==> src/rtl/itof_pipe.sv <==
// itof_pipe: pipelined integer to IEEE-754 single-precision converter.
//
// Converts a WIDTH-bit signed or unsigned integer into a binary32 value,
// rounding either to nearest-even or toward zero. There is no backpressure,
// so one operation can be issued every cycle. The result appears a fixed
// LATENCY cycles after the cycle in which the operation was accepted.
//
// Parameters:
//   WIDTH    integer operand width, 8..32
//   LATENCY  accepted-to-done distance in cycles, 1..3
//
// Ports:
//   clk          clock, rising edge
//   rstn         asynchronous active-low reset; discards operations in flight
//   order        operation request, operands valid while high
//   accepted     operation taken this cycle (equal to order)
//   done         rd valid this cycle, one pulse per operation
//   rs1          integer operand
//   is_unsigned  1 = rs1 unsigned, 0 = two's complement
//   rm           0 = round-to-nearest-even, 1 = round-toward-zero
//   rd           binary32 result, held while done is low
//   nx           inexact flag, valid with done (only with ITOF_PIPE_INEXACT_EN)
//
// Optional feature: define ITOF_PIPE_INEXACT_EN to add the nx output.
//
// Pipeline: S1 holds sign/magnitude/rm, S2 holds leading-zero count and the
// normalised magnitude, S3 holds the rounded, packed result. A LATENCY of 2
// turns S1 into wires and a LATENCY of 1 also turns S2 into wires.
module itof_pipe #(
    parameter int WIDTH   = 32,
    parameter int LATENCY = 3
) (
    input  logic             clk,
    input  logic             rstn,
    input  logic             order,
    output logic             accepted,
    output logic             done,
    input  logic [WIDTH-1:0] rs1,
    input  logic             is_unsigned,
    input  logic             rm,
    output logic [31:0]      rd
`ifdef ITOF_PIPE_INEXACT_EN
    ,
    output logic             nx
`endif
);

    // Left shift that moves bit WIDTH-1 of the normalised magnitude to bit 31.
    localparam int          ALIGN   = 32 - WIDTH;
    // Biased exponent of a value whose leading one sits at bit WIDTH-1.
    localparam logic [7:0]  EXP_TOP = 8'(126 + WIDTH);

    // Number of zeros above the leading one; WIDTH for a zero operand.
    function automatic logic [5:0] count_lz(input logic [WIDTH-1:0] v);
        logic [5:0] n;
        logic       hit;
        n   = 6'd0;
        hit = 1'b0;
        for (int i = WIDTH - 1; i >= 0; i--) begin
            if (v[i]) begin
                hit = 1'b1;
            end else if (!hit) begin
                n = n + 6'd1;
            end else begin
                n = n;
            end
        end
        return n;
    endfunction

    logic             sign_s;
    logic [WIDTH-1:0] mag_s;

    logic             s1_valid;
    logic             s1_sign;
    logic [WIDTH-1:0] s1_mag;
    logic             s1_rm;

    logic [5:0]       lzc_s;
    logic [WIDTH-1:0] shifted_s;
    logic [31:0]      norm_s;

    logic             s2_valid;
    logic             s2_sign;
    logic             s2_rm;
    logic [5:0]       s2_lzc;
    logic [31:0]      s2_norm;

    logic [7:0]       exp_base_s;
    logic [22:0]      mant_s;
    logic             guard_s;
    logic             sticky_s;
    logic             round_up_s;
    logic [23:0]      mant_sum_s;
    logic [22:0]      mant_fin_s;
    logic [7:0]       exp_fin_s;
    logic [31:0]      rd_s;

    logic             done_r;
    logic [31:0]      rd_r;

    assign accepted = order;

    // Sign and magnitude of the incoming operand. Negating the most-negative
    // value wraps back to 2^(WIDTH-1), which is the right unsigned magnitude.
    always_comb begin
        sign_s = rs1[WIDTH-1] & ~is_unsigned;
        if (sign_s) begin
            mag_s = ~rs1 + WIDTH'(1);
        end else begin
            mag_s = rs1;
        end
    end

    generate
        if (LATENCY >= 3) begin : g_s1_reg
            // S1 register: sign, magnitude and rounding mode
            always_ff @(posedge clk or negedge rstn) begin
                if (!rstn) begin
                    s1_valid <= 1'b0;
                    s1_sign  <= 1'b0;
                    s1_mag   <= '0;
                    s1_rm    <= 1'b0;
                end else begin
                    s1_valid <= order;
                    if (order) begin
                        s1_sign <= sign_s;
                        s1_mag  <= mag_s;
                        s1_rm   <= rm;
                    end
                end
            end
        end else begin : g_s1_wire
            assign s1_valid = order;
            assign s1_sign  = sign_s;
            assign s1_mag   = mag_s;
            assign s1_rm    = rm;
        end
    endgenerate

    // Normalise: shift the leading one up to bit 31 of a 32-bit field so the
    // mantissa, guard and sticky positions are fixed for every WIDTH. Narrow
    // operands are zero-filled below their last bit.
    always_comb begin
        lzc_s     = count_lz(s1_mag);
        shifted_s = s1_mag << lzc_s;
        norm_s    = 32'(shifted_s) << ALIGN;
    end

    generate
        if (LATENCY >= 2) begin : g_s2_reg
            // S2 register: leading-zero count and normalised magnitude
            always_ff @(posedge clk or negedge rstn) begin
                if (!rstn) begin
                    s2_valid <= 1'b0;
                    s2_sign  <= 1'b0;
                    s2_rm    <= 1'b0;
                    s2_lzc   <= 6'd0;
                    s2_norm  <= 32'h0000_0000;
                end else begin
                    s2_valid <= s1_valid;
                    if (s1_valid) begin
                        s2_sign <= s1_sign;
                        s2_rm   <= s1_rm;
                        s2_lzc  <= lzc_s;
                        s2_norm <= norm_s;
                    end
                end
            end
        end else begin : g_s2_wire
            assign s2_valid = s1_valid;
            assign s2_sign  = s1_sign;
            assign s2_rm    = s1_rm;
            assign s2_lzc   = lzc_s;
            assign s2_norm  = norm_s;
        end
    endgenerate

    // Round and pack. Bit 31 of the normalised field is clear only for a zero
    // operand, which therefore doubles as the zero detect (always +0).
    always_comb begin
        exp_base_s = EXP_TOP - {2'b00, s2_lzc};
        mant_s     = s2_norm[30:8];
        guard_s    = s2_norm[7];
        sticky_s   = |s2_norm[6:0];
        round_up_s = ~s2_rm & guard_s & (sticky_s | mant_s[0]);
        mant_sum_s = {1'b0, mant_s} + {23'd0, round_up_s};
        if (mant_sum_s[23]) begin
            mant_fin_s = 23'd0;
            exp_fin_s  = exp_base_s + 8'd1;
        end else begin
            mant_fin_s = mant_sum_s[22:0];
            exp_fin_s  = exp_base_s;
        end
        if (s2_norm[31]) begin
            rd_s = {s2_sign, exp_fin_s, mant_fin_s};
        end else begin
            rd_s = 32'h0000_0000;
        end
    end

    // S3 register: done pulse and result, result held between operations
    always_ff @(posedge clk or negedge rstn) begin
        if (!rstn) begin
            done_r <= 1'b0;
            rd_r   <= 32'h0000_0000;
        end else begin
            done_r <= s2_valid;
            if (s2_valid) begin
                rd_r <= rd_s;
            end
        end
    end

    assign done = done_r;
    assign rd   = rd_r;

`ifdef ITOF_PIPE_INEXACT_EN
    logic nx_s;
    logic nx_r;

    assign nx_s = guard_s | sticky_s;

    // S3 inexact flag, captured alongside rd
    always_ff @(posedge clk or negedge rstn) begin
        if (!rstn) begin
            nx_r <= 1'b0;
        end else begin
            if (s2_valid) begin
                nx_r <= nx_s;
            end
        end
    end

    assign nx = nx_r;
`endif

endmodule

==> config.mk <==
export PLATFORM = asap7
export DESIGN_NAME = itof_pipe
export DESIGN_NICKNAME = d
export VERILOG_FILES = /design/src/rtl/itof_pipe.sv
export SDC_FILE = /design/constraint.sdc
export NUM_CORES = 1
export LEC_CHECK = 0
export BUFFER_PORTS_ARGS = -buffer_cell BUFx3_ASAP7_75t_R
export CAP_MARGIN = 20
export CORE_MARGIN = 1
export CORE_UTILIZATION = 65
export CORNER = BC
export DETAILED_ROUTE_END_ITERATION = 7
export PLACE_DENSITY = 0.87
export SETUP_SLACK_MARGIN = 5.0
export SYNTH_ARGS = -nofsm -noshare
export SYNTH_HDL_FRONTEND = slang
export SYNTH_SLANG_ARGS = --single-unit
==> constraint.sdc <==
# times in ps, capacitances in fF
create_clock -name clk -period 550 [get_ports clk]
set_input_delay 55 -clock clk [delete_from_list [all_inputs] [get_ports clk]]
set_output_delay 55 -clock clk [all_outputs]
set_load 10 [all_outputs]
==> results by group, run 1 <==
Critical path
  • R2R cell count: 11
  • Startpoint types: flop
  • Most used cell, CP: AO22x1
  • Crit Path Max Fanout: 25
  • Worst EP required: 598 ps
  • Worst path slowest cell: NAND2x1
  • Worst path max stage delay: 66 ps
  • Worst r2r src: s1_mag[21]$_DFFE_PN0P_
  • End of the worst register-to-register path: s2_norm[10]$_DFFE_PN0P_
  • CP Buf/Inv Count: 2
  • CP top delay family: simple AND/OR/NAND/NOR gates
  • CP Data Arrival Time: 498 ps
  • WS Path Type: flop to flop
  • FF-to-FF setup slack: 100 ps
  • Critical Path End Type: flop
  • CP cell instances: AND4x1 -> AND5x1 -> AND3x1 -> INVx1 -> OR4x1 -> BUFx3 -> NAND2x1 -> AOI211x1 -> AO221x1 -> AO22x1 -> AO22x1

Placed design
  • Cell count after placement: 1101
  • Number of I/O port buffers: 70
  • GPL Wtd Cong: 0.613
  • Hpwl dp: 1.86 mm

Worst hold path
  • Worst hold start: rm
  • HP Class: input pin to flop
  • Hold EP: s1_rm$_DFFE_PN0P_
  • WHS Path Cells: 2

Power and ir drop
  • Logic pwr share: 43.1%
  • Max IR drop VDD: 0.00261 V
  • Leakage power: 62.8 nW
  • Sw power: 0.000384 W
  • Flop pwr share: 39.0%
  • Sw Ratio: 41.3%
  • PwrDens: 7240 mW/mm^2
  • Clock Power Share: 18.0%
  • Pint: 0.000545 W

Yosys
  • Syn Std Cell Area: 117 um^2
  • Synth area leaders: DFFASRHQNx1, OA21x2, NAND2x1
  • Yosys Warn Count: 1
  • Post-synthesis sequential area ratio: 35.4%
  • Count of different cell masters after synthesis: 42
  • Share of the synthesized area in the top cell type: 35.4%
  • Cell taking the most area after synthesis: DFFASRHQNx1
  • Cells after Synth: 882
  • Main flop type after synthesis: DFFASRHQNx1
  • Ys async rst share: 100%
  • Yosys reg bits: 109
  • Avg Cell Area, Syn: 0.132 um^2

STA
  • Minimum clock period after layout: 450 ps
  • Slew Limit Fails: 0
  • Clock Skews: 4.15 ps
  • Fmax: 2220 MHz
  • Unrepaired setup endpoints after global routing: no
  • Slew @ Worst Pin: 218 ps
  • # setup viols final: 0
  • Fin Setup TNS: 0 ps
  • Final hold vios: 0
  • Tcrit/Tclk final: 81.9%
  • Slew HR: 31.8%

Route
  • WL/cell: 2.19 um
  • Drt pass-1 iters: 4
  • First-iteration detailed-routing DRC count: 319
  • DRC: 0
  • Drt via density: 8.21
  • Drt total wl: 2.45 mm
  • Post-DRT Antenna Nets: 0
  • Vias: 9168

GRT
  • GRT overflow: 0
  • Vias in the first global route: 7913
  • First-pass GRT wire length: 3.96 mm
  • Largest net degree at the start of global routing: 69
  • Total GRT Usage: 12.4%

Clocking
  • TritonCTS clock tree: done
  • Skew-Pair Late Insertion Delay: 52 ps
  • # H-tree levels: 3
  • CTS sink count: 109
  • Hold Buf Count CTS: 0
  • # Post-CTS Setup Buffers: 0
  • CTS Buf Count: 9
  • Root buffer cell: BUFx4
  • Post-CTS sizing: 0
  • Clock slew at the register clock pins of the worst setup and hold paths: 24 ps
  • Longest Clk Path Bufs: 2

Floorplan
  • Core ar.: 176 um^2
  • Row cnt: 49
  • Chip Height: 15.4 um
  • Die area: 237 um^2
  • I/O pin count: 71
  • Die W: 15.4 um
  • Starting Density: 66.1%

Job
  • Max Cap Viol: 0

Layout
  • Nets@finish: 1051
  • Fin cells: 1117
  • Diode count: 0
  • Layout area overhead: 10.1%
  • Share of cells above drive strength 1: 26.7%

Status
  • Status: completed
## stage by stage
| step | utilization, % | setup WS (ps) | hold slack (ps) | total power [W] | instance area [um^2] |
|---|---|---|---|---|---|
| floorplan | - | 144 | 36.9 | 0.000691 | 121 |
| global placement | 71.5 | 116 | 38.0 | 0.000761 | 126 |
| detailed placement | 71.5 | 112 | 39.4 | 0.000765 | 126 |
| CTS | 72.7 | 109 | 10.4 | 0.000925 | 128 |
| global route | 72.7 | 87.4 | 9.06 | 0.000954 | 128 |
| finish | 72.7 | 99.7 | 11.8 | 0.000929 | 128 |
## cells in the final DEF, fill, tap and decap left out, drive strengths merged
cell type,n
AND2,29
AOI22,4
OAI22,2
AO21,56
OA21,68
DFFASRHQN,109
OA22,1
BUF,88
OR2,11
OA211,24
NAND2,57
AND5,5
OR3,40
OA31,1
AND4,20
AO211,1
NOR3,1
AOI211,13
AOI221,5
AO22,17
AO221,26
CKINVDC,2
NOR2,21
NAND3,2
AOI21,28
AO222,5
OR4,18
OR5,7
XNOR2,16
AO31,1
INV,106
XOR2,11
AND3,47
OAI21,30
AO32,38
TIEHI,109
## registers in the layout (all words and copies together) (netlist names)
signal	count
rd	32
s1_rm	1
s1_mag	32
s2_valid	1
s2_norm	32
s2_sign	1
s2_lzc	6
s2_rm	1
done	1
s1_valid	1
s1_sign	1
## final cells by class
cell class                 instances  area (um^2)
clock inverter                     5        0.933
tap                               98         2.86
multi-input combinational        605         66.0
timing repair buffer              77         6.74
inverter                         103         4.51
sequential                       109         41.3
fill                             937         48.1
clock buffer                      11         1.22
tie                              109         4.77
## power by group through the flow
stage	logic, W	clock network (W)	registers (W)
2_1_floorplan	0.000338	0	0.000353
3_3_place_gp	0.000394	0	0.000367
3_5_place_dp	0.000396	0	0.000369
4_1_cts	0.000397	0.000168	0.000361
5_1_grt	0.000414	0.000175	0.000365
6_report	0.000400	0.000167	0.000362
## cells by family after synthesis
group / synth area share (%)
compound gates: 32.4
buf+inv: 7.94
xor+xnor: 3.71
flops: 35.4
simple gates: 20.5
other cells: 0.0375
## synthesized netlist by cell type (all sizes together), types with 2 or more instances
cell type,number
AND2,29
AND3,47
AND4,20
AND5,5
AO21,56
AO22,17
AO221,26
AO222,5
AO32,38
AOI21,28
AOI211,13
AOI22,4
AOI221,5
BUF,64
DFFASRHQN,109
INV,103
NAND2,57
NAND3,2
NOR2,21
OA21,68
OA211,24
OAI21,30
OAI22,2
OR2,11
OR3,40
OR4,18
OR5,7
XNOR2,16
XOR2,11
## worst max-delay path by stage
stage | startpoint | end | slack [ps] | cells past startpoint
2_1_floorplan | rs1[4] | s1_mag[31]$_DFFE_PN0P_ | 144 | 11
3_3_place_gp | rs1[3] | s1_mag[31]$_DFFE_PN0P_ | 116 | 12
3_5_place_dp | rs1[3] | s1_mag[31]$_DFFE_PN0P_ | 112 | 12
4_1_cts | s1_mag[21]$_DFFE_PN0P_ | s2_norm[23]$_DFFE_PN0P_ | 109 | 11
5_1_grt | s1_mag[21]$_DFFE_PN0P_ | s2_norm[10]$_DFFE_PN0P_ | 87 | 11
6_report | s1_mag[21]$_DFFE_PN0P_ | s2_norm[10]$_DFFE_PN0P_ | 100 | 11
## metal layers
layer / routed length (um) / part of all wire, % / vias to the layer above / GRT usage [%]
M7: 0 / 0 / - / 0
M6: 0 / 0 / 0 / 0
M1: - / - / 3375 / -
M4: 291 / 12 / 80 / 2.33
M3: 1290 / 52 / 774 / 26.2
M2: 801 / 33 / 4939 / 28.6
M5: 71 / 2.9 / 0 / 3.29
(Power assumes the default switching activity.)
==> run 2, diff against run 1 <==
ABC_AREA = 1   (was unset)
CORE_UTILIZATION = 56   (was 65)
PLACE_DENSITY = 0.8   (was 0.87)
clock period = 365 ps   (was 550 ps; I/O delays follow)
==> run 2 against run 1 <==
  * The run now ends with setup timing unresolved
  * Count of clock-buffer cells in the layout shrank 2
  * Cell count grew 23%
  * Critical path depth grew 11
  * Hold slack lost 9.4 ps
  * Sequential share of layout area shrank 5.9 points
  * Largest power group unchanged
==> results by group, run 2 <==
Power and ir drop
  • Clock Power Share: 15.4%
  • Leakage power: 86.5 nW
  • Flop pwr share: 30.2%
  • Pint: 0.000939 W
  • Logic pwr share: 54.4%
  • Max IR drop VDD: 0.00432 V
  • PwrDens: 11300 mW/mm^2
  • Sw Ratio: 47.0%
  • Sw power: 0.000833 W

STA
  • Clock Skews: 4.81 ps
  • Fin Setup TNS: -1094 ps
  • Fmax: 2450 MHz
  • Unrepaired setup endpoints after global routing: yes
  • Post-route setup slack: -43.2 ps
  • # setup viols final: 31
  • Tcrit/Tclk final: 112%
  • Slew HR: 47.8%
  • Final hold vios: 0
  • Minimum clock period after layout: 408 ps
  • Slew @ Worst Pin: 167 ps
  • Slew Limit Fails: 0

Layout
  • Design area: 157 um^2
  • Most common cell after layout, fill and taps aside: BUFx3
  • Register area: 41.3 um^2
  • Nets@finish: 1299
  • Most frequent cells in the layout: BUFx3, INVx1, OAI21x1
  • Fillers: 1140
  • Share of cells above drive strength 1: 28.3%
  • Fin cells: 1377
  • Layout area overhead: 22.6%
  • Diode count: 0
  • Area of the multi-input gates: 76.3 um^2
  • Final Core Density: 70.2%

Route
  • DR WL M3: 1.34 mm
  • M4 wire length: 169 um
  • Drt via density: 6.74
  • Vias: 9287
  • DRC: 0
  • First-iteration detailed-routing DRC count: 166
  • Drt total wl: 2.48 mm
  • Routed length on M2: 941 um
  • Drt pass-1 iters: 4
  • Post-DRT Antenna Nets: 0
  • WL/cell: 1.80 um

Worst hold path
  • HP Class: input pin to flop

Job
  • Max Cap Viol: 0

Placed design
  • Hpwl dp: 1.98 mm
  • Number of I/O port buffers: 70
  • Cell count after placement: 1321
  • Dpl cell area: 149 um^2
  • GPL Wtd Cong: 0.578

Critical path
  • Worst EP required: 405 ps
  • WS Path Type: flop to flop
  • Critical Path End Type: flop
  • Startpoint types: flop
  • Crit Path Max Fanout: 6
  • CP Data Arrival Time: 448 ps

Yosys
  • Commonest cells in the netlist: INVx1, OAI21x1, DFFASRHQNx1, AOI21x1, NOR2x1
  • Cell taking the most area after synthesis: DFFASRHQNx1
  • Ys async rst share: 100%
  • Share of the synthesized area in the top cell type: 32.3%
  • Yosys reg bits: 109
  • Post-synthesis sequential area ratio: 32.3%
  • Count of different cell masters after synthesis: 38
  • Top-count cell post-synth: INVx1
  • Avg Cell Area, Syn: 0.131 um^2
  • Syn Std Cell Area: 128 um^2
  • Yosys Warn Count: 1
  • Cells after Synth: 975
  • Synth area leaders: DFFASRHQNx1, OAI21x1, AOI21x1
  • Main flop type after synthesis: DFFASRHQNx1

Clocking
  • Clock slew at the register clock pins of the worst setup and hold paths: 27 ps
  • Skew-Pair Late Insertion Delay: 54 ps
  • CTS sink count: 109
  • CTS Buf Count: 9
  • TritonCTS clock tree: done
  • Root buffer cell: BUFx4
  • # H-tree levels: 3
  • Longest Clk Path Bufs: 2

GRT
  • Largest net degree at the start of global routing: 67
  • First-pass GRT wire length: 4.06 mm
  • Total GRT Usage: 10.2%
  • Vias in the first global route: 8593
  • GRT overflow: 0

Floorplan
  • Core ar.: 224 um^2
  • I/O pin count: 71
  • Row cnt: 55
  • Die area: 293 um^2
  • Die W: 17.1 um
  • Starting Density: 57.2%
  • Chip Height: 17.1 um

Status
  • Status: finished with violations
  • Violated checks: setup timing
==> run 2: critical path: stages (launching register included) <==
cell and delay (ps):
DFFASRHQNx1 52, NAND2x2 19, BUFx6f 16, NOR3x2 10, NAND3x2 13, NOR3x1 15, NAND3x1 17, NOR3x1 16
NAND3x1 18, NOR3x1 19, NAND3x2 19, NOR3x2 16, NAND3x2 17, NOR2x1 15, NOR2x2 21, BUFx6f 20
OAI21x1 11, AOI21x1 16, OAI21x1 9, NAND2x1 13, AND2x2 20, AOI21x1 8, NAND2x1 11
==> run 2: cell families (layout without fill, tap and decap cells) <==
logic type	count (synthesis)	in the layout	share of synthesized area (%)
xor gates and xnor gates	35	35	4.38
buffers and inverters	207	390	9.19
DFF	109	109	32.3
and+or+nand+nor	285	286	24.6
AOI/OAI and AO/OA	338	338	29.5
other	1	109	0.0341
==> run 2: power groups by stage <==
stage	combinational [W]	sequential (W)	clock [W]
CTS	0.000942	0.000535	0.000275
global placement	0.000911	0.000545	0
global route	0.00100	0.000540	0.000287
detailed placement	0.000919	0.000547	0
floorplan	0.000738	0.000541	0
finish	0.000964	0.000535	0.000273
==> run 2: final cells by class <==
cell class,count,share of cell area [%]
Clock inverter,7,1.21
Sequential cell,109,26.3
Timing Repair Buffer,216,13.7
Tie cell,109,3.04
Clock buffer,9,0.585
Tap cell,110,2.04
Multi-Input combinational cell,659,48.6
Inverter,158,4.49
==> run 2: worst paths after layout <==
| check | from | end | slack (ps) | cells past startpoint |
|---|---|---|---|---|
| worst max-delay path | s1_mag[28]$_DFFE_PN0P_ | s2_norm[23]$_DFFE_PN0P_ | -43 | 22 |
| worst min-delay path | is_unsigned | s1_sign$_DFFE_PN0P_ | 2 | 3 |
| worst max register to register | s1_mag[28]$_DFFE_PN0P_ | s2_norm[23]$_DFFE_PN0P_ | -43 | 22 |
| worst min register to register | s2_norm[10]$_DFFE_PN0P_ | s2_norm[10]$_DFFE_PN0P_ | 39 | 1 |
| max in group asynchronous | rstn | s1_mag[30]$_DFFE_PN0P_ | 280 | 3 |
| min in group asynchronous | rstn | s2_norm[19]$_DFFE_PN0P_ | 4 | 2 |
==> run 2: through the flow <==
| step | hold WS (ps) | setup WS [ps] | power, W |
|---|---|---|---|
| 4_1_cts | 0.576 | -41.1 | 0.00175 |
| 6_report | 2.36 | -43.2 | 0.00177 |
| 3_5_place_dp | 38.4 | -38.1 | 0.00147 |
| 2_1_floorplan | 19.6 | -40.2 | 0.00128 |
| 5_1_grt | 0.609 | -60.7 | 0.00183 |
| 3_3_place_gp | 38.3 | -35.1 | 0.00146 |
==> run 2: repair_timing <==
action,4_1_cts,5_1_grt
setup endpoints to repair,34,44
hold buffers,3,1
cloned,1,2
pin swaps,35,31
resized for setup,18,23
setup buffers,16,17
endpoints found under the hold margin,8,1
==> run 2: layer usage <==
metal  track usage, %  vias up  part of all wire [%]
M7                  0        -                     0
M6                  0        0                     0
M5               1.42        0                  0.93
M4               2.23       25                   6.8
M3               21.9      406                    54
M2               24.1     5163                    38
M1                  -     3693                     -
==> run 3, diff against run 2 <==
ABC_AREA = 0   (was 1)
CORE_UTILIZATION = 55   (was 56)
PLACE_DENSITY = 0.88   (was 0.8)
==> run 3 against run 2 <==
  * The flow now finishes without violations
  * Clock power about the same
  * Sequential power shrank 2%
  * Critical path depth decreased by 9
  * Core utilization down 4.4 points
  * Cell count decreased by 12%
  * Die area fell by 6.5%
  * Wire length is 2.9% higher
  * First-iteration DRC count rose by 33%
  * Non-clock buffer count shrank 56
==> results by group, run 3 (same netlist as run 1, synthesis figures left out) <==
Status
  • Status: completed

Power and ir drop
  • Max IR drop VDD: 0.00359 V
  • Clock Power Share: 18.8%
  • Pint: 0.000878 W
  • Logic pwr share: 45.4%
  • Flop pwr share: 35.8%
  • Sw Ratio: 40.0%
  • Leakage power: 71.8 nW
  • Sw power: 0.000585 W
  • PwrDens: 10700 mW/mm^2

STA
  • Slew @ Worst Pin: 156 ps
  • Slew Limit Fails: 0
  • Tcrit/Tclk final: 97.2%
  • Post-route setup slack: 10.2 ps
  • Slew HR: 51.1%
  • Unrepaired setup endpoints after global routing: yes
  • Clock Skews: 4.70 ps
  • Final hold vios: 0
  • Minimum clock period after layout: 355 ps
  • Fmax: 2820 MHz
  • # setup viols final: 0

Layout
  • Nets@finish: 1135
  • Most common cell after layout, fill and taps aside: BUFx3
  • Register area: 41.3 um^2
  • Diode count: 0
  • Fillers: 1033
  • Area of the multi-input gates: 66.5 um^2
  • Layout area overhead: 17.3%
  • Design area: 137 um^2
  • Most frequent cells in the layout: BUFx3, DFFASRHQNx1, TIEHIx1
  • Share of cells above drive strength 1: 32.8%

Route
  • M4 wire length: 290 um
  • Routed length on M2: 833 um
  • First-iteration detailed-routing DRC count: 220
  • Post-DRT Antenna Nets: 0
  • Vias: 9471
  • DRC: 0
  • Drt pass-1 iters: 4
  • Drt via density: 7.83
  • WL/cell: 2.11 um
  • DR WL M3: 1.37 mm
  • Drt total wl: 2.55 mm

Critical path
  • Critical Path End Type: flop
  • Crit Path Max Fanout: 32
  • Worst EP required: 403 ps
  • Crit. Startpoint: s1_mag[29]$_DFFE_PN0P_
  • CP Data Arrival Time: 393 ps
  • WS Path Type: flop to flop
  • Worst r2r src: s1_mag[29]$_DFFE_PN0P_
  • Startpoint types: flop

GRT
  • GRT overflow: 0
  • Total GRT Usage: 11.0%
  • Vias in the first global route: 8303
  • First-pass GRT wire length: 4.04 mm
  • Largest net degree at the start of global routing: 57

Placed design
  • Pre-CTS setup slack: 8.66 ps
  • Dpl cell area: 132 um^2
  • GPL Wtd Cong: 0.584
  • Hpwl dp: 1.97 mm
  • Number of I/O port buffers: 70

Worst hold path
  • HP Class: input pin to asynchronous set/reset pin

Clocking
  • Root buffer cell: BUFx4
  • Clock slew at the register clock pins of the worst setup and hold paths: 25 ps
  • TritonCTS clock tree: done
  • CTS sink count: 109
  • Longest Clk Path Bufs: 2
  • # H-tree levels: 3
  • Skew-Pair Late Insertion Delay: 52 ps
  • CTS Buf Count: 9

Floorplan
  • Row cnt: 53
  • I/O pin count: 71
  • Core ar.: 208 um^2
  • Die W: 16.6 um
  • Die area: 274 um^2
  • Chip Height: 16.6 um
  • Starting Density: 56.1%

Job
  • Max Cap Viol: 0
run 3: per-layer routing:
layer	vias up	share of wire (%)	global-route usage, %
M4	58	11	2.29
M5	0	2.1	2.20
M2	5121	33	24.4
M7	-	0	0
M1	3544	-	-
M3	748	54	24.1
M6	0	0	0
run 3: layout make-up:
| type | count | share of cell area, % |
|---|---|---|
| clock inverters | 4 | 0.618 |
| multi-input cells | 606 | 48.6 |
| inverters | 103 | 3.29 |
| tie cells | 109 | 3.49 |
| clock buffers | 12 | 1.14 |
| flip-flops and latches | 109 | 30.2 |
| well taps | 106 | 2.26 |
| repair buffers | 160 | 10.4 |
run 3: worst max-delay path, stage by stage, from the launching register on:
cell	delay, ps
DFFASRHQNx1	46
AND4x2	32
AND5x2	37
BUFx3	18
OA21x2	17
AOI21x1	10
OAI21x1	20
AO21x1	18
BUFx6f	23
AO221x2	35
AOI211x1	16
OR4x1	34
OAI22x1	14
AO21x1	15
run 3: power by group through the flow:
| stage | clock (W) | sequential, W | combinational (W) |
|---|---|---|---|
| after floorplan | 0 | 0.000532 | 0.000510 |
| after global routing | 0.000289 | 0.000528 | 0.000688 |
| after detailed placement | 0 | 0.000535 | 0.000651 |
| after global placement | 0 | 0.000533 | 0.000646 |
| final | 0.000275 | 0.000524 | 0.000665 |
| after CTS | 0.000277 | 0.000523 | 0.000654 |
run 3: final timing paths:
kind / end / slack (ps) / cells past startpoint
min reg2reg: rd[28]$_DFFE_PN0P_ / 39 / 1
max reg2reg: s2_norm[29]$_DFFE_PN0P_ / 10 / 13
max in group asynchronous: s2_norm[19]$_DFFE_PN0P_ / 278 / 3
min: rd[25]$_DFFE_PN0P_ / 4 / 2
max: s2_norm[29]$_DFFE_PN0P_ / 10 / 13
min in group clk: s1_valid$_DFF_PN0_ / 5 / 1
run 3: per-stage QoR:
step / cells / hold WS [ps] / setup TNS [ps] / power (W) / utilization [%]
CTS: 1193 / 3.73 / 0 / 0.00145 / 64.9
global placement: 1171 / 38.2 / 0 / 0.00118 / 63.6
global route: 1209 / 2.95 / 0 / 0.00151 / 65.8
detailed placement: 1171 / 38.6 / 0 / 0.00119 / 63.6
finish: 1209 / 3.66 / 0 / 0.00146 / 65.8
floorplan: 990 / 19.6 / -9.92 / 0.00104 / -
run 3: repair_timing:
item,4_1_cts,5_1_grt
pin swaps,0,10
hold endpoints to repair,7,0
hold buffers,6,0
setup buffers,0,15
gates resized for setup,1,7
setup endpoints to repair,1,18
gates cloned,0,1
